$ cat config.mk
export PLATFORM = ihp-sg13g2
export DESIGN_NAME = trs_timing_decoder_flat
export DESIGN_NICKNAME = d
export VERILOG_FILES = /design/src/rtl/video_timing_pkg.sv /design/src/rtl/trs_timing_decoder_if.sv /design/src/rtl/trs_detect.sv /design/src/rtl/trs_timing_decoder.sv /design/src/flat_wrapper.sv
export SDC_FILE = /design/constraint.sdc
export NUM_CORES = 1
export LEC_CHECK = 0
export BUFFER_PORTS_ARGS = -buffer_cell sg13g2_buf_2
export CAP_MARGIN = 20
export CORE_ASPECT_RATIO = 1.1
export CORE_MARGIN = 20
export CORE_UTILIZATION = 45
export CTS_BUF_LIST = sg13g2_buf_16
export CTS_CLUSTER_DIAMETER = 200
export DETAILED_ROUTE_END_ITERATION = 8
export PLACE_DENSITY = 0.66
export SLEW_MARGIN = 25
export SYNTH_ARGS = -nofsm -noshare
export SYNTH_HDL_FRONTEND = slang
export SYNTH_SLANG_ARGS = --single-unit
$ cat constraint.sdc
create_clock -name clk -period 7.8 [get_ports clk]
set_input_delay 0.78 -clock clk [delete_from_list [all_inputs] [get_ports clk]]
set_output_delay 0.78 -clock clk [all_outputs]
set_load 0.1 [all_outputs]
$ cat src/rtl/video_timing_pkg.sv
// Shared definitions for the embedded-timing (TRS) path.
// Holds the TRS word constants, XYZ bit positions within a 10-bit luma
// word, the lock state encoding and the XYZ protection function.
package video_timing_pkg;

  localparam logic [9:0] TRS_WORD_3FF = 10'h3FF;
  localparam logic [9:0] TRS_WORD_000 = 10'h000;

  // Bit positions inside a 10-bit XYZ word
  localparam int XYZ_F_BIT   = 8;
  localparam int XYZ_V_BIT   = 7;
  localparam int XYZ_H_BIT   = 6;
  localparam int XYZ_P_MSB   = 5;
  localparam int XYZ_P_LSB   = 2;

  // Luma occupies the upper half of a 20-bit {luma, chroma} word
  localparam int LUMA_LSB    = 10;

  // Lock state encoding
  localparam logic [1:0] ST_SEARCH = 2'd0;
  localparam logic [1:0] ST_VERIFY = 2'd1;
  localparam logic [1:0] ST_LOCKED = 2'd2;

  typedef struct packed {
    logic f;
    logic v;
    logic h;
  } hvf_t;

  // Protection bits P3..P0 carried in XYZ[5:2]
  function automatic logic [3:0] xyz_protect(input logic f, input logic v, input logic h);
    return {v ^ h, f ^ h, f ^ v, f ^ v ^ h};
  endfunction

endpackage

$ cat src/rtl/trs_timing_decoder_if.sv
// Video-side bundle of the TRS timing decoder.
//   data_in        : incoming {luma, chroma} word
//   data_out       : data_in delayed by 5 clocks
//   hvf_out        : {F,V,H} aligned to data_out
//   hblanking_out  : copy of hvf_out[0]
//   number_active  : active words of the last complete line
//   line_count     : line number within the frame
//   locked         : lock status
//   trs_error      : one-clock pulse on a rejected XYZ word
//   error_count    : saturating rejected-XYZ count
// master = video source / observer, slave = decoder.
interface trs_timing_decoder_if;

  logic [19:0] data_in;
  logic [19:0] data_out;
  logic [2:0]  hvf_out;
  logic        hblanking_out;
  logic [11:0] number_active;
  logic [10:0] line_count;
  logic        locked;
  logic        trs_error;
  logic [7:0]  error_count;

  modport master (
    output data_in,
    input  data_out, hvf_out, hblanking_out, number_active,
    input  line_count, locked, trs_error, error_count
  );

  modport slave (
    input  data_in,
    output data_out, hvf_out, hblanking_out, number_active,
    output line_count, locked, trs_error, error_count
  );

endinterface

$ cat src/rtl/trs_detect.sv
// TRS preamble detector and XYZ decoder.
// Keeps a 4-deep shift register of incoming words (s0 newest) and flags a
// TRS when luma reads 3FF, 000, 000, XYZ across s3..s0.
//   clk, reset : video clock, async active-high reset
//   data_in    : incoming {luma, chroma} word
//   s3_word    : oldest shift-register word, feeds the output register
//   trs_valid  : accepted TRS present in s3..s0
//   trs_bad    : TRS present but XYZ protection rejected
//   f, v, h    : flags decoded from the XYZ word in s0
module trs_detect
  import video_timing_pkg::*;
#(
  parameter int CHECK_PROTECTION = 1
) (
  input  logic        clk,
  input  logic        reset,
  input  logic [19:0] data_in,
  output logic [19:0] s3_word,
  output logic        trs_valid,
  output logic        trs_bad,
  output logic        f,
  output logic        v,
  output logic        h
);

  logic [19:0] s0, s1, s2, s3;
  logic        preamble;
  logic        prot_ok;

  always_ff @(posedge clk or posedge reset) begin
    if (reset) begin
      s0 <= '0;
      s1 <= '0;
      s2 <= '0;
      s3 <= '0;
    end else begin
      s0 <= data_in;
      s1 <= s0;
      s2 <= s1;
      s3 <= s2;
    end
  end

  // Only luma is examined; 3FF/000 on chroma never forms a preamble.
  assign preamble = (s3[19:LUMA_LSB] == TRS_WORD_3FF) &&
                    (s2[19:LUMA_LSB] == TRS_WORD_000) &&
                    (s1[19:LUMA_LSB] == TRS_WORD_000) &&
                    s0[19];

  assign f = s0[LUMA_LSB + XYZ_F_BIT];
  assign v = s0[LUMA_LSB + XYZ_V_BIT];
  assign h = s0[LUMA_LSB + XYZ_H_BIT];

  assign prot_ok = (s0[LUMA_LSB + XYZ_P_MSB : LUMA_LSB + XYZ_P_LSB] == xyz_protect(f, v, h));

  assign trs_bad   = preamble && !prot_ok && (CHECK_PROTECTION != 0);
  assign trs_valid = preamble && !trs_bad;
  assign s3_word   = s3;

endmodule

$ cat src/rtl/trs_timing_decoder.sv
// TRS timing decoder: regenerates {F,V,H} and H blanking from embedded
// timing, delay-matches the video, measures active words per line and line
// number, and tracks lock.
//   clk, reset : video clock, async active-high reset
//   vid        : video bundle (slave side), see trs_timing_decoder_if
//
// state     | meaning
// ----------+-------------------------------------------------------------
// ST_SEARCH | not locked, waiting for the first valid SAV
// ST_VERIFY | counting consecutive lines with equal active length
// ST_LOCKED | line length stable; locked output high
module trs_timing_decoder
  import video_timing_pkg::*;
#(
  parameter int CHECK_PROTECTION = 1,
  parameter int LOCK_LINES       = 4,
  parameter int WATCHDOG_CLKS    = 4400
) (
  input  logic                 clk,
  input  logic                 reset,
  trs_timing_decoder_if.slave  vid
);

  localparam logic [12:0] WD_LAST   = 13'(WATCHDOG_CLKS - 1);
  localparam logic [7:0]  LOCK_LAST = 8'(LOCK_LINES - 1);

  logic [19:0] s3_word;
  logic        trs_valid, trs_bad;
  logic        f, v, h;

  trs_detect #(.CHECK_PROTECTION(CHECK_PROTECTION)) u_trs_detect (
    .clk       (clk),
    .reset     (reset),
    .data_in   (vid.data_in),
    .s3_word   (s3_word),
    .trs_valid (trs_valid),
    .trs_bad   (trs_bad),
    .f         (f),
    .v         (v),
    .h         (h)
  );

  logic [19:0] data_out_q;
  hvf_t        hvf_q, hvf_dec, hvf_d;
  logic [11:0] act_cnt_q, act_inc, number_active_q;
  logic [10:0] line_cnt_q;
  logic        prev_f_q;
  logic        trs_error_q;
  logic [7:0]  err_cnt_q;
  logic [12:0] wd_cnt_q;
  logic        wd_expire;
  logic [1:0]  state_q, state_d;
  logic [7:0]  match_q, match_d;
  logic        eav_valid, sav_valid, h_rise;

  assign hvf_dec   = {f, v, h};
  assign hvf_d     = trs_valid ? hvf_dec : hvf_q;
  assign eav_valid = trs_valid && h;
  assign sav_valid = trs_valid && !h;

  // hvf_out[0] goes 0->1 on this edge: end of the active region
  assign h_rise    = eav_valid && !hvf_q.h;

  assign act_inc   = (act_cnt_q == 12'hFFF) ? act_cnt_q : act_cnt_q + 12'd1;

  // Fires on the edge at which the counter would reach WATCHDOG_CLKS
  assign wd_expire = !trs_valid && (wd_cnt_q >= WD_LAST);

  // Flags change on the same edge data_out takes the TRS 3FF word
  always_ff @(posedge clk or posedge reset) begin
    if (reset) begin
      data_out_q <= '0;
      hvf_q      <= 3'b001;
    end else begin
      data_out_q <= s3_word;
      hvf_q      <= hvf_d;
    end
  end

  // Active count includes the word on data_out at the latching edge
  always_ff @(posedge clk or posedge reset) begin
    if (reset) begin
      act_cnt_q       <= '0;
      number_active_q <= '0;
    end else if (h_rise) begin
      number_active_q <= act_inc;
      act_cnt_q       <= '0;
    end else if (!hvf_q.h) begin
      act_cnt_q       <= act_inc;
    end
  end

  // F falling between consecutive EAVs marks the start of field 1
  always_ff @(posedge clk or posedge reset) begin
    if (reset) begin
      line_cnt_q <= '0;
      prev_f_q   <= 1'b0;
    end else if (eav_valid) begin
      prev_f_q <= f;
      if ((f != prev_f_q) && !f)
        line_cnt_q <= '0;
      else
        line_cnt_q <= line_cnt_q + 11'd1;
    end
  end

  always_ff @(posedge clk or posedge reset) begin
    if (reset) begin
      trs_error_q <= 1'b0;
      err_cnt_q   <= '0;
    end else begin
      trs_error_q <= trs_bad;
      if (trs_bad && (err_cnt_q != 8'hFF))
        err_cnt_q <= err_cnt_q + 8'd1;
    end
  end

  always_ff @(posedge clk or posedge reset) begin
    if (reset)
      wd_cnt_q <= '0;
    else if (trs_valid)
      wd_cnt_q <= '0;
    else if (wd_cnt_q != 13'h1FFF)
      wd_cnt_q <= wd_cnt_q + 13'd1;
  end

  always_comb begin
    state_d = state_q;
    match_d = match_q;
    case (state_q)
      ST_SEARCH: begin
        if (sav_valid) begin
          state_d = ST_VERIFY;
          match_d = '0;
        end
      end
      ST_VERIFY: begin
        if (trs_bad || wd_expire) begin
          state_d = ST_SEARCH;
        end else if (h_rise) begin
          if (act_inc == number_active_q) begin
            match_d = match_q + 8'd1;
            if (match_q == LOCK_LAST)
              state_d = ST_LOCKED;
          end else begin
            match_d = '0;
          end
        end
      end
      ST_LOCKED: begin
        if (trs_bad || wd_expire || (h_rise && (act_inc != number_active_q)))
          state_d = ST_SEARCH;
      end
      default: state_d = ST_SEARCH;
    endcase
  end

  always_ff @(posedge clk or posedge reset) begin
    if (reset) begin
      state_q <= ST_SEARCH;
      match_q <= '0;
    end else begin
      state_q <= state_d;
      match_q <= match_d;
    end
  end

  assign vid.data_out      = data_out_q;
  assign vid.hvf_out       = hvf_q;
  assign vid.hblanking_out = hvf_q.h;
  assign vid.number_active = number_active_q;
  assign vid.line_count    = line_cnt_q;
  assign vid.locked        = (state_q == ST_LOCKED);
  assign vid.trs_error     = trs_error_q;
  assign vid.error_count   = err_cnt_q;

endmodule

$ cat src/flat_wrapper.sv
// flat-port wrapper written by rule: the top's interface ports become plain ports
module trs_timing_decoder_flat import video_timing_pkg::*;
#(
  parameter int CHECK_PROTECTION = 1,
  parameter int LOCK_LINES       = 4,
  parameter int WATCHDOG_CLKS    = 4400
)
  (clk, reset, vid_data_in, vid_data_out, vid_hvf_out, vid_hblanking_out, vid_number_active, vid_line_count, vid_locked, vid_trs_error, vid_error_count);
  trs_timing_decoder_if vid_i ();
  input  logic clk;
  input  logic reset;
  input wire logic [$bits(vid_i.data_in)-1:0] vid_data_in;
  output wire logic [$bits(vid_i.data_out)-1:0] vid_data_out;
  output wire logic [$bits(vid_i.hvf_out)-1:0] vid_hvf_out;
  output wire logic [$bits(vid_i.hblanking_out)-1:0] vid_hblanking_out;
  output wire logic [$bits(vid_i.number_active)-1:0] vid_number_active;
  output wire logic [$bits(vid_i.line_count)-1:0] vid_line_count;
  output wire logic [$bits(vid_i.locked)-1:0] vid_locked;
  output wire logic [$bits(vid_i.trs_error)-1:0] vid_trs_error;
  output wire logic [$bits(vid_i.error_count)-1:0] vid_error_count;
  assign vid_i.data_in = vid_data_in;
  assign vid_data_out = vid_i.data_out;
  assign vid_hvf_out = vid_i.hvf_out;
  assign vid_hblanking_out = vid_i.hblanking_out;
  assign vid_number_active = vid_i.number_active;
  assign vid_line_count = vid_i.line_count;
  assign vid_locked = vid_i.locked;
  assign vid_trs_error = vid_i.trs_error;
  assign vid_error_count = vid_i.error_count;
  trs_timing_decoder #(.CHECK_PROTECTION(CHECK_PROTECTION), .LOCK_LINES(LOCK_LINES), .WATCHDOG_CLKS(WATCHDOG_CLKS)) u_core (.clk(clk), .reset(reset), .vid(vid_i));
endmodule
$ cat ihp-sg13g2_excerpts/config.mk
# Some lines of ihp-sg13g2/config.mk
# A value set with ?= is a default, which the design's own settings replace.
export DONT_USE_CELLS += \
sg13g2_lgcp_1 \
sg13g2_sighold \
sg13g2_slgcp_1 \
sg13g2_dfrbp_2
export MIN_ROUTING_LAYER    ?= Metal2
export MAX_ROUTING_LAYER    ?= Metal5
$ cat ihp-sg13g2_excerpts/tech.lef
# Some lines of ihp-sg13g2/lef/sg13g2_tech.lef
LAYER Metal1
  TYPE ROUTING ;
  DIRECTION HORIZONTAL ;
  PITCH 0.42 ;
  WIDTH 0.16 ;
END Metal1
LAYER Metal2
  TYPE ROUTING ;
  DIRECTION VERTICAL ;
  PITCH 0.48 ;
  WIDTH 0.20 ;
END Metal2
LAYER Metal3
  TYPE ROUTING ;
  DIRECTION HORIZONTAL ;
  PITCH 0.42 ;
  WIDTH 0.20 ;
END Metal3
LAYER Metal4
  TYPE ROUTING ;
  DIRECTION VERTICAL ;
  PITCH 0.48 ;
  WIDTH 0.20 ;
END Metal4
LAYER Metal5
  TYPE ROUTING ;
  DIRECTION HORIZONTAL ;
  PITCH 0.42 ;
  WIDTH 0.20 ;
END Metal5
# Some lines of ihp-sg13g2/lef/sg13g2_stdcell.lef
SITE CoreSite
  CLASS CORE ;
  SIZE 0.48 BY 3.78 ;
END CoreSite
$ cat ihp-sg13g2_excerpts/setRC.tcl
# Some lines of ihp-sg13g2/setRC.tcl
# kohm/um and pF/um, for estimates until the routed wires are extracted.
set_layer_rc -layer Metal2 -resistance 2.53519E-03 -capacitance 1.69121E-04
set_layer_rc -layer Metal3 -resistance 1.54329E-03 -capacitance 1.82832E-04
set_layer_rc -layer Metal4 -resistance 6.31424E-04 -capacitance 1.66454E-04
set_layer_rc -layer Metal5 -resistance 6.84051E-04 -capacitance 8.57431E-05
set_wire_rc -signal -resistance 2.07259E-03 -capacitance 1.73072E-04
set_wire_rc -clock -resistance 2.48603E-03 -capacitance 1.44812E-04
$ cat ihp-sg13g2_excerpts/cells.lib
/* Parts of the Liberty data used for synthesis and timing (excerpt, values as in the source).
   Cells: for some kinds of gate, the type with the most total area after synthesis (run 1). Some
   cells of the worst setup path after layout (run 1) are included. Delay tables are given for some
   arcs of that path, cut to the rows and columns near its slews and loads. Of an arc's conditions,
   only those that set its delay on the path are kept. Other cells, attributes and tables are
   omitted. */
/* ihp-sg13g2/lib/sg13g2_stdcell_typ_1p20V_25C.lib */
library (sg13g2_stdcell_typ_1p20V_25C) {
  delay_model : table_lookup;
  capacitive_load_unit (1,pf);
  leakage_power_unit : "1pW";
  time_unit : "1ns";
  voltage_unit : "1V";
  input_threshold_pct_fall : 50;
  input_threshold_pct_rise : 50;
  nom_temperature : 25;
  nom_voltage : 1.2;
  output_threshold_pct_fall : 50;
  output_threshold_pct_rise : 50;
  slew_lower_threshold_pct_fall : 20;
  slew_lower_threshold_pct_rise : 20;
  slew_upper_threshold_pct_fall : 80;
  slew_upper_threshold_pct_rise : 80;
  operating_conditions (sg13g2_stdcell_typ_1p20V_25C) {
    process : 1;
    temperature : 25;
    voltage : 1.2;
  }
  lu_table_template (TIMING_DELAY_7x7ds1) {
    variable_1 : input_net_transition;
    variable_2 : total_output_net_capacitance;
  }
  cell (sg13g2_a21oi_1) {
    area : 9.072;
    cell_leakage_power : 114.477;
    pin (Y) {
      direction : "output";
      function : "!((A1*A2)+B1)";
    }
    pin (A1) {
      direction : "input";
      capacitance : 0.00301392;
    }
    pin (A2) {
      direction : "input";
      capacitance : 0.00304949;
    }
    pin (B1) {
      direction : "input";
      capacitance : 0.00287829;
    }
  }
  cell (sg13g2_a221oi_1) {
    area : 14.5152;
    pin (Y) {
      direction : "output";
      function : "!((A1*A2)+(B1*B2)+C1)";
      timing () {
        related_pin : "A2";
        timing_sense : negative_unate;
        timing_type : combinational;
        when : "(A1 * B1 * !B2 * !C1)";
        cell_rise (TIMING_DELAY_7x7ds1) {
          index_1 ("0.0186, 0.0966");
          index_2 ("0.0234, 0.039");
          values ( \
            "0.318279, 0.455509", \
            "0.349803, 0.48724" \
          );
        }
      }
    }
    pin (A1) {
      direction : "input";
      capacitance : 0.00296655;
    }
    pin (A2) {
      direction : "input";
      capacitance : 0.00300247;
    }
    pin (B1) {
      direction : "input";
      capacitance : 0.00292453;
    }
    pin (B2) {
      direction : "input";
      capacitance : 0.00302059;
    }
    pin (C1) {
      direction : "input";
      capacitance : 0.0028559;
    }
  }
  cell (sg13g2_buf_1) {
    area : 7.2576;
    pin (X) {
      direction : "output";
      function : "A";
      timing () {
        related_pin : "A";
        timing_sense : positive_unate;
        timing_type : combinational;
        cell_rise (TIMING_DELAY_7x7ds1) {
          index_1 ("0.174, 0.3294");
          index_2 ("0.0234, 0.039");
          values ( \
            "0.170779, 0.214343", \
            "0.202704, 0.246186" \
          );
        }
      }
    }
    pin (A) {
      direction : "input";
      capacitance : 0.00226339;
    }
  }
  cell (sg13g2_dfrbpq_1) {
    area : 48.9888;
    cell_leakage_power : 510.516;
    pin (Q) {
      direction : "output";
      function : "IQ";
      timing () {
        related_pin : "CLK";
        timing_sense : non_unate;
        timing_type : rising_edge;
        cell_rise (TIMING_DELAY_7x7ds1) {
          index_1 ("0.0186, 0.0966");
          index_2 ("0.0234, 0.039, 0.0648, 0.108");
          values ( \
            "0.221556, 0.264872, 0.336742, 0.456284", \
            "0.259702, 0.303134, 0.374646, 0.494267" \
          );
        }
      }
    }
    pin (CLK) {
      direction : "input";
      capacitance : 0.00276968;
    }
    pin (D) {
      direction : "input";
      capacitance : 0.00141962;
    }
    pin (RESET_B) {
      direction : "input";
      capacitance : 0.00508666;
    }
    ff (IQ,IQN) {
      clear : "RESET_B'";
      clocked_on : "CLK";
      next_state : "D";
    }
  }
  cell (sg13g2_nand4_1) {
    area : 10.8864;
    cell_leakage_power : 91.5718;
    pin (Y) {
      direction : "output";
      function : "!(A*B*C*D)";
      timing () {
        related_pin : "C";
        timing_sense : negative_unate;
        timing_type : combinational;
        cell_fall (TIMING_DELAY_7x7ds1) {
          index_1 ("0.174, 0.3294, 0.6408, 1.263");
          index_2 ("0.0234, 0.039");
          values ( \
            "0.31317, 0.436788", \
            "0.359991, 0.487556", \
            "0.43981, 0.57861", \
            "0.56474, 0.728882" \
          );
        }
      }
    }
    pin (A) {
      direction : "input";
      capacitance : 0.00287103;
    }
    pin (B) {
      direction : "input";
      capacitance : 0.00301034;
    }
    pin (C) {
      direction : "input";
      capacitance : 0.00302907;
    }
    pin (D) {
      direction : "input";
      capacitance : 0.00299934;
    }
  }
  cell (sg13g2_nor2_1) {
    area : 7.2576;
    cell_leakage_power : 82.9235;
    pin (Y) {
      direction : "output";
      function : "!(A+B)";
    }
    pin (A) {
      direction : "input";
      capacitance : 0.00304068;
    }
    pin (B) {
      direction : "input";
      capacitance : 0.00291906;
    }
  }
  cell (sg13g2_nor4_2) {
    area : 21.7728;
    pin (Y) {
      direction : "output";
      function : "!(A+B+C+D)";
      timing () {
        related_pin : "B";
        timing_sense : negative_unate;
        timing_type : combinational;
        cell_rise (TIMING_DELAY_7x7ds1) {
          index_1 ("0.174, 0.3294, 0.6408");
          index_2 ("0.001, 0.0468, 0.078");
          values ( \
            "0.148284, 0.429142, 0.614416", \
            "0.171035, 0.469407, 0.655678", \
            "0.198486, 0.541047, 0.735455" \
          );
        }
      }
    }
    pin (A) {
      direction : "input";
      capacitance : 0.00575888;
    }
    pin (B) {
      direction : "input";
      capacitance : 0.00571716;
    }
    pin (C) {
      direction : "input";
      capacitance : 0.00567206;
    }
    pin (D) {
      direction : "input";
      capacitance : 0.00553397;
    }
  }
  cell (sg13g2_o21ai_1) {
    area : 9.072;
    cell_leakage_power : 126.64;
    pin (Y) {
      direction : "output";
      function : "!((A1+A2)*B1)";
      timing () {
        related_pin : "A2";
        timing_sense : negative_unate;
        timing_type : combinational;
        cell_rise (TIMING_DELAY_7x7ds1) {
          index_1 ("0.0186, 0.0966");
          index_2 ("0.001, 0.0234, 0.039");
          values ( \
            "0.0584838, 0.216364, 0.323736", \
            "0.0878974, 0.251992, 0.359716" \
          );
        }
      }
    }
    pin (A1) {
      direction : "input";
      capacitance : 0.00337155;
    }
    pin (A2) {
      direction : "input";
      capacitance : 0.0033406;
    }
    pin (B1) {
      direction : "input";
      capacitance : 0.00320963;
    }
  }
  cell (sg13g2_or4_1) {
    area : 14.5152;
    pin (X) {
      direction : "output";
      function : "(A+B+C+D)";
      timing () {
        related_pin : "B";
        timing_sense : positive_unate;
        timing_type : combinational;
        cell_fall (TIMING_DELAY_7x7ds1) {
          index_1 ("0.0186, 0.0966");
          index_2 ("0.001, 0.0234");
          values ( \
            "0.181325, 0.268258", \
            "0.207851, 0.294941" \
          );
        }
      }
    }
    pin (A) {
      direction : "input";
      capacitance : 0.00258785;
    }
    pin (B) {
      direction : "input";
      capacitance : 0.00249715;
    }
    pin (C) {
      direction : "input";
      capacitance : 0.00246439;
    }
    pin (D) {
      direction : "input";
      capacitance : 0.00238229;
    }
  }
}
# Word level (Yosys, flattened, before mapping)
# Index checks and enable logic that the tools add are counted.
[totals]
memories = 0
latch_bits = 0
rom_bits = 0
mem_bits_rw = 0
reg_bits = 171
[classes]
n_eq_ne = 19
muxes = 18
multipliers = 0
n_div = 0
bitwise = 4
order_cmp = 1
shifts = 0
n_addsub = 5
n_reduce_logical = 27
[op_table]
columns = ["op", "n"]
rows = [
  ["12-bit two-way mux", 3],
  ["8-bit two-way mux", 4],
  ["13-bit two-way mux", 2],
  ["10-bit logical NOT", 2],
  ["8-bit by 1-bit adder with 8-bit output (second input constant)", 2],
  ["8-bit case mux with 2 select lines", 1],
  ["13-bit by 1-bit adder with 13-bit output (second input constant)", 1],
  ["13-bit >= comparator (second input constant)", 1],
  ["13-bit != test (second input constant)", 1],
  ["12-bit by 1-bit adder with 12-bit output (second input constant)", 1],
  ["12-bit == test", 1],
  ["12-bit == test (second input constant)", 1],
  ["1-bit logical AND", 12],
  ["2-bit two-way mux", 6],
  ["12-bit != test", 1],
  ["11-bit by 1-bit adder with 11-bit output (second input constant)", 1],
  ["11-bit two-way mux", 1],
  ["10-bit == test (second input constant)", 1],
  ["3-bit by 1-bit != test with 1-bit output (second input constant)", 3],
  ["8-bit by 2-bit == test with 1-bit output (second input constant)", 1],
  ["8-bit != test (second input constant)", 1],
  ["1-bit logical NOT", 6],
  ["2-bit by 1-bit != test with 1-bit output (second input constant)", 3],
  ["2-bit case mux with 3 select lines", 1],
  ["other kinds (11)", 17],
]

# Longest topological paths before layout
# Gate-level depths: netlist (run 1).
[logic_depth]
ltp_word = 13
depth_mapped = 11

# By module
# A second synthesis (run 1) with hierarchy kept.
[hier_totals]
cells_unflattened = 624
hier_area_um2 = 12765.8
[by_module_without_submodules]
columns = ["module", "instances", "cells_per_inst", "area_each_um2"]
rows = [
  ["trs_timing_decoder", 1, 509, 8474.8],
  ["trs_detect", 1, 115, 4291.0],
]

# Worst setup path before layout (run 1)
# Ideal clock, no wire load.
[synth_path]
path_kind = "flip-flop to output port"
from = "register u_core.hvf_q (netlist bit u_core.vid.hblanking_out)"
to = "output port vid_hvf_out[0]"
path_stages_with_launch = 4
t_required_ns = 7.020
arrival_time_ns = 1.035
n_path_buf = 2
setup_slack_ns = 5.985
cell_sequence = "dfrbpq_1 -> buf_1 -> inv_1 -> buf_1"
[synth_lines]
columns = ["element", "line", "rtl"]
rows = [
  ["start: declaration", "trs_timing_decoder.sv:44", "hvf_t hvf_q, hvf_dec, hvf_d;"],
  ["start signal: assignment", "trs_timing_decoder.sv:76", "hvf_q <= hvf_d;"],
  ["end: declaration", "flat_wrapper.sv:14", "output wire logic [$bits(vid_i.hvf_out)-1:0] vid_hvf_out;"],
]
# No word-level cell between the ends.

# Worst setup path after layout (run 1)
[layout_path]
from = "register u_core.u_trs_detect.s0[18]"
to = "register u_core.match_q[0]"
[layout_via]
elab_chain_len = 12
word_cells_on_any_way = 18
classes_between = "eq/ne (4); bitwise (3); reduce/logical (11)"
[layout_rtl]
columns = ["element", "line", "rtl"]
rows = [
  ["start: declaration", "trs_detect.sv:26", "logic [19:0] s0, s1, s2, s3;"],
  ["start signal: assignment", "trs_detect.sv:37", "s0 <= data_in;"],
  ["1-bit bitwise XOR (2 in series)", "video_timing_pkg.sv:32", "return {v ^ h, f ^ h, f ^ v, f ^ v ^ h};"],
  ["4-bit == test *", "trs_detect.sv:54", "assign prot_ok = (s0[LUMA_LSB + XYZ_P_MSB : LUMA_LSB + XYZ_P_LSB] == xyz_protect(f, v, h));"],
  ["1-bit logical NOT *", "trs_detect.sv:56", "assign trs_bad = preamble && !prot_ok && (CHECK_PROTECTION != 0);"],
  ["1-bit logical AND *", "trs_detect.sv:56", ""],
  ["1-bit logical NOT", "trs_detect.sv:57", "assign trs_valid = preamble && !trs_bad;"],
  ["1-bit logical AND", "trs_detect.sv:57", ""],
  ["1-bit logical NOT", "trs_timing_decoder.sv:67", "assign wd_expire = !trs_valid && (wd_cnt_q >= WD_LAST);"],
  ["1-bit logical AND", "trs_timing_decoder.sv:67", ""],
  ["1-bit logical OR", "trs_timing_decoder.sv:138", "if (trs_bad || wd_expire) begin"],
  ["2-bit != test (no source line)", "--", ""],
  ["4-bit AND reduction (no source line) *", "--", ""],
  ["end signal: assignment", "trs_timing_decoder.sv:164", "match_q <= match_d;"],
  ["end: declaration", "trs_timing_decoder.sv:53", "logic [7:0] match_q, match_d;"],
]
# Mark *: on every way between the ends. The rest lies on a longest branch, timed or not.
# A chain may end at the register's enable or synchronous reset.

# The excerpt's cells in the synthesized netlist (run 1)
[synth_cells_by_type]
columns = ["cell", "n", "total_area_um2"]
rows = [
  ["dfrbpq_1", 171, 8377.1],
  ["a21oi_1", 48, 435.5],
  ["o21ai_1", 48, 435.5],
  ["nand4_1", 32, 348.4],
  ["nor2_1", 35, 254.0],
  ["buf_1", 30, 217.7],
  ["a221oi_1", 6, 87.1],
  ["nor4_2", 3, 65.3],
  ["or4_1", 3, 43.5],
  ["types not in the excerpt (21)", 275, 2826.5],
  ["all cells", 651, 13090.6],
]

# Worst setup path after layout (run 1), arc by arc
# Loads are pin plus wire capacitance. Wire resistance can move a delay away from a plain table lookup.
[layout_launch]
path_kind = "flip-flop to flip-flop"
launch_clock_arrival_ns = 0.2840
[layout_arcs]
columns = ["cell", "pins", "edges", "wire_delay_in_ns", "input_transition_ns", "load_cap_pF", "cell_delay_ns", "out_arrival_ns"]
rows = [
  ["dfrbpq_1", "CLK to Q", "rise to rise", 0.0000, 0.0204, 0.0405, 0.2692, 0.5532],
  ["xor2_1", "A to X", "rise to fall", 0.0007, 0.1691, 0.0084, 0.1290, 0.6829],
  ["or4_1", "B to X", "fall to fall", 0.0001, 0.0811, 0.0043, 0.2154, 0.8984],
  ["a221oi_1", "A2 to Y", "fall to rise", 0.0000, 0.0453, 0.0286, 0.3746, 1.2730],
  ["nand4_1", "C to Y", "rise to fall", 0.0003, 0.4076, 0.0313, 0.4459, 1.7192],
  ["nor4_2", "B to Y", "fall to rise", 0.0002, 0.3864, 0.0248, 0.3354, 2.0548],
  ["buf_1", "A to X", "rise to rise", 0.0004, 0.2801, 0.0364, 0.2286, 2.2838],
  ["nand3_1", "C to Y", "rise to fall", 0.0006, 0.1548, 0.0058, 0.1274, 2.4118],
  ["o21ai_1", "A2 to Y", "fall to rise", 0.0001, 0.0850, 0.0042, 0.1069, 2.5188],
]
[layout_path_end]
arrival_time_ns = 2.5188
t_required_ns = 7.9407
setup_slack_ns = 5.4218

==> metrics list, run 1 <==
- Leak pwr: 0.895 uW
- In the detailed route, the total length drawn on Metal4 is 672 um.
- For the worst-skew pair, the clock arrives at the later sink with an insertion delay of 0.29 ns.
- Tap insertion was completed with 0 tapcells.
- Once the clock tree was built, the setup fixing pass inserted 0 buffers.
- After detailed routing, the number of vias per cell comes to 6.59.
* Gr ovfl total: 0
- After synthesis, flip-flops and latches occupy 64.0% of the total area.
- Worst Setup Slack, final: 5.42 ns
* Placed wire-length estimate after detailed placement: 16200 um
- Leading cell types in the layout, fill and taps excluded: sg13g2_dfrbpq_1, sg13g2_buf_2, sg13g2_buf_1
- Die footprint: 44400 um^2
* Worst min-delay path class: reg2reg
- Top routing layer used: Metal4
* Clock input transition at the sequential cells of the worst setup and hold paths: 0.02 ns
* Nets in the synthesized netlist: 673
- The startpoint identified for the worst register-to-register timing path is u_core.u_trs_detect.s0[18].
* DRC violation count after routing: 0
* Max-slew violations: 0
* Wire length per cell after detailed routing: 27.7 um
- STA classifies the critical path startpoint as a register.
- The worst setup path is captured at a register.
* Distinct cell type count after synthesis: 30
- Worst Hold Launch: u_core.u_trs_detect.s1[0]
- The worst pin sits at a relative slew slack of 83.2%.
* Tcrit/Tclk final: 30.5%
- The checks that failed: fanout limit.
- Number of top-level pins: 79
- TritonCTS built the clock tree.
- Status: finished with violations
- The worst register-to-register path has a setup slack of 5.42 ns.
- Routed length on Metal2: 12500 um
* Global-route total usage across every layer: 6.84%
* CP arrival: 2.52 ns
- In this run the horizontal extent of the chip is 203 um.
- Setup violations remaining at the end of the flow were counted as 0.
- Synthesis-to-layout area growth: 22.1%
- The worst hold path passes through 0 cells.
- Largest net degree at the start of global routing: 17
- Clock tree synthesis inserted a total of 49 buffers.
- The floorplan step defined a core boundary enclosing 28200 um^2.
* Terminating pin of the worst hold path: u_core.u_trs_detect.s2[0]
- Cells with a size suffix above 1 make up 16.4% of the layout.
- The clock net in this run drives a total of 171 sinks.
* R2R Path End: u_core.match_q[0]
* Number of levels in the clock H-tree: 5
- Metal3 routed WL: 8930 um
- Hold bufs inserted after CTS: 0
- After synthesis the cells add up to 13100 um^2.
- First-pass GRT wire length: 35700 um
- Largest fanout of any net on the critical path: 8
* Tmin final: 2.38 ns
- The cell sitting at the root of the clock tree is a sg13g2_buf_16.
- In this run the deepest clock path goes through 3 buffers.
- The most used flip-flop cell after synthesis is sg13g2_dfrbpq_1.
- In the synthesized netlist, the number of instances is 651.
* Required time of the critical path: 7.94 ns
- The library cell used most frequently in the layout, excluding fill and tap cells, is sg13g2_dfrbpq_1.
- The first detailed-routing pass took 5 iterations.
- Layout Skew: 0.0213 ns
* Highest Clock Rate: 420 MHz
- Prior to clock tree synthesis, the placed netlist has a worst setup slack of 5.35 ns.
- For this block, the initial DRC count from the detailed router was 226.
- Number of diodes: 0
- The final count of hold timing violations was 0.
- The number of antenna violations at the first check in global routing came to 0.
- Nets: 813
* Worst R2R Path Depth: 8
- The number of max-fanout violations in the final report was 1.
- In this run, post-CTS repair resized a total of 0 instances.
- The final route contains 5269 vias.
* Setup TNS Final: 0 ns
- Actual transition at the worst max-transition pin: 0.421 ns
- Flip-flop and latch count after synthesis: 171
* Count of warnings emitted by yosys: 1
* Number of buffers inserted by port buffering: 78
- Max Cap Viol: 0
- Total chip power: 2490 uW
- Worst setup path class: reg2reg
- Die Height: 219 um
- Each instance of the synthesized netlist takes up on average 20.1 um^2.
- In this run the remaining antenna-violating nets after routing total 0.
* Starting density of the core: 46.4%
- Routability Congestion: 0.540
- Final wirelength: 22100 um
* Via count of the first global-routing pass: 5327
- Setup repair after global routing left no endpoint under its margin.
* PD cells: 156 nW/um^2
- In this run the core area contains 46 standard-cell rows.
- Peak ir drop on the vdd network: 2.19 mV
-- metal layers --
metal	track usage (%)	vias to the layer above
Metal4	0.370	0
Metal3	9.53	119
Metal5	0	-
Metal1	-	2702
Metal2	18.6	2448
-- cell usage after synthesis, types with 8 or more instances --
cell type | n | area share, %
sg13g2_xnor2_1 | 15 | 1.7
sg13g2_nand3_1 | 31 | 2.1
sg13g2_a22oi_1 | 9 | 0.75
sg13g2_buf_2 | 9 | 0.62
sg13g2_nor2b_1 | 22 | 1.5
sg13g2_dfrbpq_1 | 171 | 64
sg13g2_nand2_1 | 43 | 2.4
sg13g2_nand4_1 | 32 | 2.7
sg13g2_o21ai_1 | 48 | 3.3
sg13g2_and2_1 | 18 | 1.2
sg13g2_and4_1 | 16 | 1.8
sg13g2_a21oi_1 | 48 | 3.3
sg13g2_nor4_1 | 9 | 0.75
sg13g2_buf_8 | 9 | 1.6
sg13g2_xor2_1 | 8 | 0.89
sg13g2_buf_1 | 30 | 1.7
sg13g2_nand2b_1 | 17 | 1.2
sg13g2_nor2_1 | 35 | 1.9
sg13g2_inv_1 | 23 | 0.96
sg13g2_nor3_1 | 17 | 1.2
-- worst max-delay path: stages (launching register included) --
cell and delay (ns):
sg13g2_dfrbpq_1 0.27, sg13g2_xor2_1 0.13, sg13g2_or4_1 0.22, sg13g2_a221oi_1 0.37, sg13g2_nand4_1 0.45, sg13g2_nor4_2 0.34, sg13g2_buf_1 0.23, sg13g2_nand3_1 0.13
sg13g2_o21ai_1 0.11
-- sequential cells by signal, summed over array words and instances, names as in the netlist, 8 cells and up --
name                         count
u_core.act_cnt_q                12
u_core.vid.number_active        12
u_core.vid.error_count           8
u_core.wd_cnt_q                 13
u_core.u_trs_detect.s1          20
u_core.vid.data_out             20
u_core.u_trs_detect.s3_word     20
u_core.u_trs_detect.s2          20
u_core.vid.line_count           11
u_core.u_trs_detect.s0          20
u_core.match_q                   8
-- how the worst max path moves through the flow --
stage / startpoint / end / slack, ns / cells past startpoint
after detailed placement: reset / u_core.vid.data_out[18] / 5.35 / 8
after floorplan: reset / u_core.act_cnt_q[0] / 3.91 / 1
after CTS: u_core.u_trs_detect.s0[18] / u_core.match_q[0] / 5.40 / 8
final: u_core.u_trs_detect.s0[18] / u_core.match_q[0] / 5.42 / 8
after global routing: u_core.u_trs_detect.s0[18] / u_core.match_q[3] / 5.07 / 8
after global placement: reset / u_core.act_cnt_q[5] / 5.44 / 7
-- power breakdown --
group          internal, uW  total, uW  switching, uW
combinational          10.1       44.0           33.8
clock                   913       1250            332
sequential             1190       1200           5.91
-- area by class of cell --
cell class | instances | area (um^2)
Multi-Input combinational cell | 408 | 4060
Inverter | 23 | 125
Sequential cell | 171 | 8380
Clock buffer | 49 | 2220
Timing Repair Buffer | 138 | 1140
Clock inverter | 11 | 59.9
Fill cell | 1416 | 12200
-- per-stage QoR --
stage	cell area, um^2	hold slack (ns)	std cells	utilization, %
after floorplan	13100	0.184	651	-
after global placement	13700	0.184	740	48.6
after detailed placement	13700	0.184	740	48.6
after CTS	16000	0.187	800	56.7
after global routing	16000	0.178	800	56.7
final	16000	0.186	800	56.7
-- cell families (layout without fill, tap and decap cells) --
family                    after synthesis  count (layout)  share of synthesized area [%]
AOI/OAI and AO/OA                     115             115                           8.45
xor gates and xnor gates               23              23                           2.55
buffers and inverters                  72             221                           4.98
DFF                                   171             171                           64.0
muxes                                   6               6                          0.832
and+or+nand+nor                       264             264                           19.2
Power figures use the tool's default switching activity.
==> run 2, diff against run 1 <==
Settings changed: PLACE_DENSITY 0.66 to 0.69.
Clock period 7.8 ns to 1.9 ns, I/O delays scaled along.
==> run 2 against run 1 <==
Net effect: the flow still finishes with violations (fanout limit); sequential power grew to 4.1 times the previous value; die area stayed put; clock skew is 0.010 ns lower; clock power grew to 4.1 times the previous value; routed wire length is 5.9% higher; power grew to 4.1 times the previous value; non-clock buffer count is 47 higher; cell count is 5.9% higher; largest power group unchanged.
==> metrics list, run 2 (same netlist as run 1, synthesis figures left out) <==
- Wire length per cell after detailed routing: 27.7 um (about the same)
* Number of diodes: 0 (unchanged)
- Status: finished with violations (unchanged).
* Number of levels in the clock H-tree: 5 (unchanged)
* Number of max-fanout violations in the final report: 1 (unchanged)
- Critical path endpoint category: register (unchanged)
- Final-layout fill cell count: 1339 (was 1416)
- The number of buffer cells added on primary ports was 78 (unchanged).
- Number of antenna violations at the first check in global routing: 0 (unchanged)
- Most common cell after layout, fill and taps aside: sg13g2_dfrbpq_1 (unchanged)
- The final estimated routing congestion in global placement came to 0.541 (was 0.540).
- CP Launch Type: register (unchanged)
* Actual transition at the worst max-transition pin: 0.284 ns (was 0.421 ns)
- Placed wire-length estimate after detailed placement: 16400 um (was 16200 um)
- The worst setup slack after layout came to 0.125 ns (was 5.42 ns).
- The final setup TNS is 0 ns (unchanged).
- The deepest clock path buffer count came to 3 (unchanged).
- The biggest fanout along the worst timing path came to 8 (unchanged).
* Clock tree from TritonCTS: done (unchanged)
- First-pass GRT wire length: 36600 um (was 35700 um)
- Required time of the critical path: 2.06 ns (was 7.94 ns)
- The critical path class is reg2reg (unchanged).
- The worst hold path class was reg2reg (unchanged).
- The number of design-rule violations left by the first detailed-router iteration was 404 (was 226).
- DP Worst Slack: 0.114 ns (was 5.35 ns)
- Tcrit/Tclk final: 93.4% (was 30.5%)
- Leading cell types in the layout, fill and taps excluded: sg13g2_dfrbpq_1, sg13g2_buf_2, sg13g2_buf_1 (unchanged).
* Global-route total usage across every layer: 7.08% (was 6.84%)
- The chip width came to 203 um (unchanged).
- Max-slew violations: 0 (unchanged)
- Clock latency at the later pin of the worst-skew pair: 0.29 ns (about the same)
* Total via count in the routed design: 5458 (was 5269)
* Clock input transition at the sequential cells of the worst setup and hold paths: 0.02 ns (about the same)
- The number of nets in the layout came to 860 (was 813).
- Die Height: 219 um (unchanged)
- The post-layout minimum cycle time was 1.77 ns (was 2.38 ns).
- Hold Fails Final Rpt: 0 (unchanged)
- Number of buffers inserted during clock tree synthesis: 49 (unchanged)
- ANT nets after route: 0 (unchanged)
- The worst voltage drop across the vdd grid came to 6.57 mV (was 2.19 mV).
- Highest Clock Rate: 564 MHz (was 420 MHz)
* Leak pwr: 0.878 uW (was 0.895 uW)
- The data arrival time at the worst-slack endpoint is 1.94 ns (was 2.52 ns).
- The final setup violation count came to 0 (unchanged).
* Routed via count divided by cell count: 6.44 (was 6.59)
- The max-cap check violation count is 0 (unchanged).
- The worst slew margin relative to its limit is 88.7% (was 83.2%).
- Setup repair after global routing missed its margin: false (unchanged).
- Die footprint: 44400 um^2 (unchanged)
- The number of top-level pins came to 79 (unchanged).
* DRC violation count after routing: 0 (unchanged)
* Root cell of the clock tree: sg13g2_buf_16 (unchanged)
- Layout Skew: 0.0111 ns (was 0.0213 ns)
- Final wirelength: 23400 um (was 22100 um)
- Tap Cells: 0 (unchanged)
* Starting density of the core: 46.4% (unchanged)
* Via count of the first global-routing pass: 5390 (was 5327)
- The detailed-router iteration count before antenna repair was 4 (was 5).
- Failing checks: fanout limit (unchanged).
- The maximum number of pins on one net before global-route repair came to 17 (unchanged).
- PD cells: 619 nW/um^2 (was 156 nW/um^2)
- Gr ovfl total: 0 (unchanged)
* Core Area: 28200 um^2 (unchanged)
- The number of placement rows is 46 (unchanged).
- The layout overhead on the synthesized area came to 26.6% (was 22.1%).
- The clock sink count was 171 (unchanged).
* Share of final-layout standard cells stronger than drive strength 1: 17.5% (was 16.4%)
[run 2: changes by cell type in the layout (fill, tap and decap cells not counted)]
cell / change
sg13g2_dlygate4sd3_1: +20
sg13g2_buf_1: +13
sg13g2_buf_2: +11
sg13g2_buf_4: +2
sg13g2_a21oi_1: -1
sg13g2_a21oi_2: +1
sg13g2_buf_8: +1
sg13g2_inv_1: -1
sg13g2_inv_2: +1
sg13g2_nand2_1: -1
sg13g2_nand2_2: +1
[run 2: layout make-up]
class / count / area (um^2) / share of cell area, %
Clock buffer: 49 / 2220 / 13.4
Clock inverter: 11 / 59.9 / 0.361
Inverter: 23 / 127 / 0.766
Multi-Input combinational cell: 408 / 4070 / 24.6
Sequential cell: 171 / 8380 / 50.5
Timing Repair Buffer: 185 / 1720 / 10.4
[run 2: stage by stage]
stage	hold slack [ns]	std cells	utilization [%]	power [uW]	instance area [um^2]
4_1_cts	0.00297	843	58.5	10300	16500
3_3_place_gp	0.184	764	49.3	5140	13900
3_5_place_dp	0.184	764	49.3	5140	13900
6_report	0.185	847	58.8	10300	16600
2_1_floorplan	0.184	651	-	5090	13100
5_1_grt	0.177	847	58.8	10500	16600
[run 2: power breakdown]
group          internal [uW]  switching [uW]  total, uW
clock network           3750            1360       5110
logic                   65.5             147        213
registers               4900            24.0       4930
total                   8720            1530      10300
[run 2: worst paths after layout]
check	startpoint	end	slack [ns]	cells past startpoint
max	u_core.u_trs_detect.s0[18]	u_core.match_q[6]	0.13	10
min	u_core.u_trs_detect.s2[8]	u_core.u_trs_detect.s3_word[8]	0.19	0
max reg2reg	u_core.u_trs_detect.s0[18]	u_core.match_q[6]	0.13	10
min reg2reg	u_core.u_trs_detect.s2[8]	u_core.u_trs_detect.s3_word[8]	0.19	0
max in group asynchronous	reset	u_core.vid.data_out[6]	1.05	5
min in group asynchronous	reset	u_core.u_trs_detect.s1[0]	0.29	3
[run 2: what timing repair did]
action                                  in CTS  in global routing
hold buffers                                19                  1
setup buffers                                0                  3
hold endpoints to repair                    19                  1
endpoints found under the setup margin       0                 10
gates resized for setup                      0                  6
[run 2: critical path, stage by stage, from the launching register on]
cell and delay (ns):
sg13g2_dfrbpq_1 0.18, sg13g2_buf_1 0.15, sg13g2_nand2b_1 0.10, sg13g2_nand3b_1 0.08, sg13g2_a221oi_1 0.15, sg13g2_buf_1 0.18, sg13g2_nand4_1 0.20, sg13g2_nor4_2 0.20
sg13g2_buf_1 0.19, sg13g2_nand4_1 0.16, sg13g2_nand3_1 0.06
[run 2: routing by layer]
layer	global-route usage (%)	share of wire, %	up-vias	wire length (um)
Metal5	0	0.073	-	17
Metal4	0.160	4.5	3	1060
Metal3	9.34	37	162	8740
Metal2	20.1	58	2505	13600
Metal1	-	-	2788	-
==> run 3, diff against run 2 <==
--- a/config.mk
+++ b/config.mk
@@ -15,3 +15,4 @@
 export DETAILED_ROUTE_END_ITERATION = 8
-export PLACE_DENSITY = 0.69
+export PLACE_DENSITY_LB_ADDON = 0.2
+export SKIP_LAST_GASP = 1
 export SLEW_MARGIN = 25
==> constraint.sdc (replaced) <==
create_clock -name clk -period 1.9 [get_ports clk]
set_input_delay 0.095 -clock clk [delete_from_list [all_inputs] [get_ports clk]]
set_output_delay 0.095 -clock clk [all_outputs]
set_load 0.1 [all_outputs]
==> run 3 against run 2 <==
Net effect: the run still ends with fanout limit unresolved; routed wire length is 1.5% lower; register-to-register slack better by 0.02 ns; clock skew is 0.0023 ns lower; cell count is 0.12% higher; die area stayed put; largest cell class unchanged; largest power group unchanged.
==> metrics list, run 3 (same netlist as run 1, synthesis figures left out) <==
- Status: finished with violations (unchanged).
- Failing checks: fanout limit (unchanged)
- The later-pin clock latency in the skew report was 0.29 ns (about the same).
- The Metal2 wire length is 13000 um (was 13600 um).
* Largest net degree at the start of global routing: 17 (unchanged)
* Worst setup path class: reg2reg (unchanged)
- The number of antenna violations at the first check in global routing came to 0 (unchanged).
- The post-layout minimum cycle time was 1.75 ns (was 1.77 ns).
- Synthesis-to-layout area growth: 26.6% (about the same)
- Most common cell after layout, fill and taps aside: sg13g2_dfrbpq_1 (unchanged)
* PD cells: 620 nW/um^2 (was 619 nW/um^2)
- Row count: 46 (unchanged)
* Worst min-delay path class: in2async (was reg2reg)
* ANT nets after route: 0 (unchanged)
- DRC violation count after routing: 0 (unchanged)
- The storage element area is 8380 um^2 (about the same).
* Clock input transition at the sequential cells of the worst setup and hold paths: 0.02 ns (about the same)
* Leading cell types in the layout, fill and taps excluded: sg13g2_dfrbpq_1, sg13g2_buf_2, sg13g2_buf_1 (unchanged)
- Peak ir drop on the vdd network: 13.7 mV (was 6.57 mV)
- The cell area after layout is 16600 um^2 (about the same).
- The reported leakage power was 0.866 uW (was 0.878 uW).
- DP Worst Slack: 0.0483 ns (was 0.114 ns)
- Global-route total usage across every layer: 7.01% (was 7.08%)
- Area occupied by multi-input gates: 4060 um^2 (was 4070 um^2)
* Clock tree from TritonCTS: done (unchanged)
* Ordered cell list for the critical path: and4_1 > buf_2 > buf_1 > a21oi_1 > or4_1 > a21oi_1 > buf_1 > nand4_1 > nand3_1 (was buf_1 > nand2b_1 > nand3b_1 > a221oi_1 > buf_1 > nand4_1 > nor4_2 > buf_1 > nand4_1 > nand3_1)
* Final count of negative-setup-slack endpoints: 0 (unchanged)
* End-of-flow core utilization: 58.7% (was 58.8%)
* Layout Skew: 0.00881 ns (was 0.0111 ns)
- Number of buffers inserted by port buffering: 78 (unchanged)
- Die footprint: 44400 um^2 (unchanged)
* Routed via count divided by cell count: 6.42 (was 6.44)
- Routability Congestion: 0.544 (was 0.541)
* Starting density of the core: 46.4% (unchanged)
- The proportion of layout cells with a drive suffix above 1 is 17.8% (was 17.5%).
- Worst Setup Slack, final: 0.147 ns (was 0.125 ns)
- The kind of capture point of the worst setup path is a register (unchanged).
- The count of pins over their slew limit was 0 (unchanged).
- The total power of the final layout was 10300 uW (about the same).
* Root cell of the clock tree: sg13g2_buf_16 (unchanged)
- The number of max-fanout violations in the final report was 1 (unchanged).
- The final standard cell count with taps included and fillers excluded was 848 (was 847).
- Number of levels in the clock H-tree: 5 (unchanged)
- The routed length on Metal4 is 716 um (was 1060 um).
* R2R Path End: u_core.match_q[7] (was u_core.match_q[6])
* CP Launch Type: register (unchanged)
* Worst R2R Path Depth: 9 (was 10)
- The placed instance area came to 13900 um^2 (about the same).
* Number of diodes: 0 (unchanged)
- Metal3 routed WL: 9430 um (was 8740 um)
* First-pass GRT wire length: 36400 um (was 36600 um)
- The slowest cell on the critical path was sg13g2_dfrbpq_1 (was sg13g2_nand4_1).
- Number of top-level pins: 79 (unchanged)
- Post-placement cell count: 762 (was 764)
* Final wirelength: 23100 um (was 23400 um)
- First-pass DRT Iterations: 5 (was 4)
* Largest stage delay on the critical path: 0.25 ns (was 0.20 ns)
- Number of buffers inserted during clock tree synthesis: 49 (unchanged)
- Total via count in the routed design: 5442 (was 5458)
- Placed wire-length estimate after detailed placement: 16800 um (was 16400 um)
* Reg2Reg Launch Point: u_core.act_cnt_q[3] (was u_core.u_trs_detect.s0[18])
* Highest Clock Rate: 570 MHz (was 564 MHz)
- The biggest fanout along the worst timing path was 7 (was 8).
- CP arrival: 1.91 ns (was 1.94 ns)
- The max-cap check violation count is 0 (unchanged).
- The chip width came to 203 um (unchanged).
- Count of clock tree sinks: 171 (unchanged)
- The worst-margin pin slew is 0.276 ns (was 0.284 ns).
- The share of the clock period used by the worst path after layout is 92.3% (was 93.4%).
* R2r setup slk: 0.15 ns (was 0.13 ns)
- The total global routing overflow came to 0 (unchanged).
* Required time of the critical path: 2.06 ns (about the same)
- Hold Fails Final Rpt: 0 (unchanged)
- The worst slew margin relative to its limit came to 89.0% (was 88.7%).
* Buffer depth of the longest clock path: 3 (unchanged)
- The number of tap instances is 0 (unchanged).
- Via count of the first global-routing pass: 5413 (was 5390)
- The number of nets in the layout was 861 (was 860).
- The area of the placeable core was 28200 um^2 (unchanged).
- The floorplan die height came to 219 um (unchanged).
* Number of DRC markers after the initial detailed-route iteration: 390 (was 404)
- Wire length per cell after detailed routing: 27.2 um (was 27.7 um)
- Final-layout fill cell count: 1405 (was 1339)
run 3: final cells by class:
cell class / count / area share (%)
sequential: 171 / 50.6
multi-input combinational: 408 / 24.5
clock buffer: 49 / 13.4
timing repair buffer: 186 / 10.4
inverter: 23 / 0.767
clock inverter: 11 / 0.361
run 3: through the flow:
stage	TNS (ns)	hold WS, ns
finish	0	0.189
floorplan	0	0.127
CTS	0	0.189
global placement	0	0.184
global route	-0.0102	0.184
detailed placement	0	0.184
run 3: critical path, delay by kind of cell, from the launching register on:
family | cells | cell delay, ns
AO/OA/AOI/OAI | 2 | 0.29
buffers and inverters | 3 | 0.46
flip-flops | 1 | 0.25
AND/OR/NAND/NOR | 4 | 0.62
run 3: power breakdown:
part           switching, uW  internal [uW]
Clock                   1380           3750
Sequential              23.8           4900
Combinational            143           66.3
Total                   1550           8720
run 3: repair_timing:
| action | 4_1_cts | 5_1_grt |
|---|---|---|
| endpoints found under the hold margin | 20 | 0 |
| resized for setup | 0 | 7 |
| hold buffers | 20 | 0 |
| setup buffers | 0 | 6 |
| endpoints found under the setup margin | 0 | 19 |
run 3: worst max path at each step:
| stage | depth (start not counted) | start | slack (ns) | endpoint |
|---|---|---|---|---|
| global route | 9 | u_core.u_trs_detect.s0[18] | -0.009 | u_core.match_q[5] |
| global placement | 8 | u_core.u_trs_detect.s0[18] | 0.15 | u_core.match_q[4] |
| floorplan | 1 | reset | 0.12 | u_core.act_cnt_q[0] |
| CTS | 8 | u_core.u_trs_detect.s0[18] | 0.05 | u_core.match_q[7] |
| detailed placement | 8 | u_core.u_trs_detect.s0[18] | 0.05 | u_core.match_q[7] |
| finish | 9 | u_core.act_cnt_q[3] | 0.15 | u_core.match_q[7] |
run 3: layer usage:
metal	vias to the layer above	global-route usage, %	part of all wire [%]
Metal5	-	0	0.0043
Metal4	2	0.0100	3.1
Metal3	164	10.2	41
Metal2	2479	18.9	56
Metal1	2797	-	-
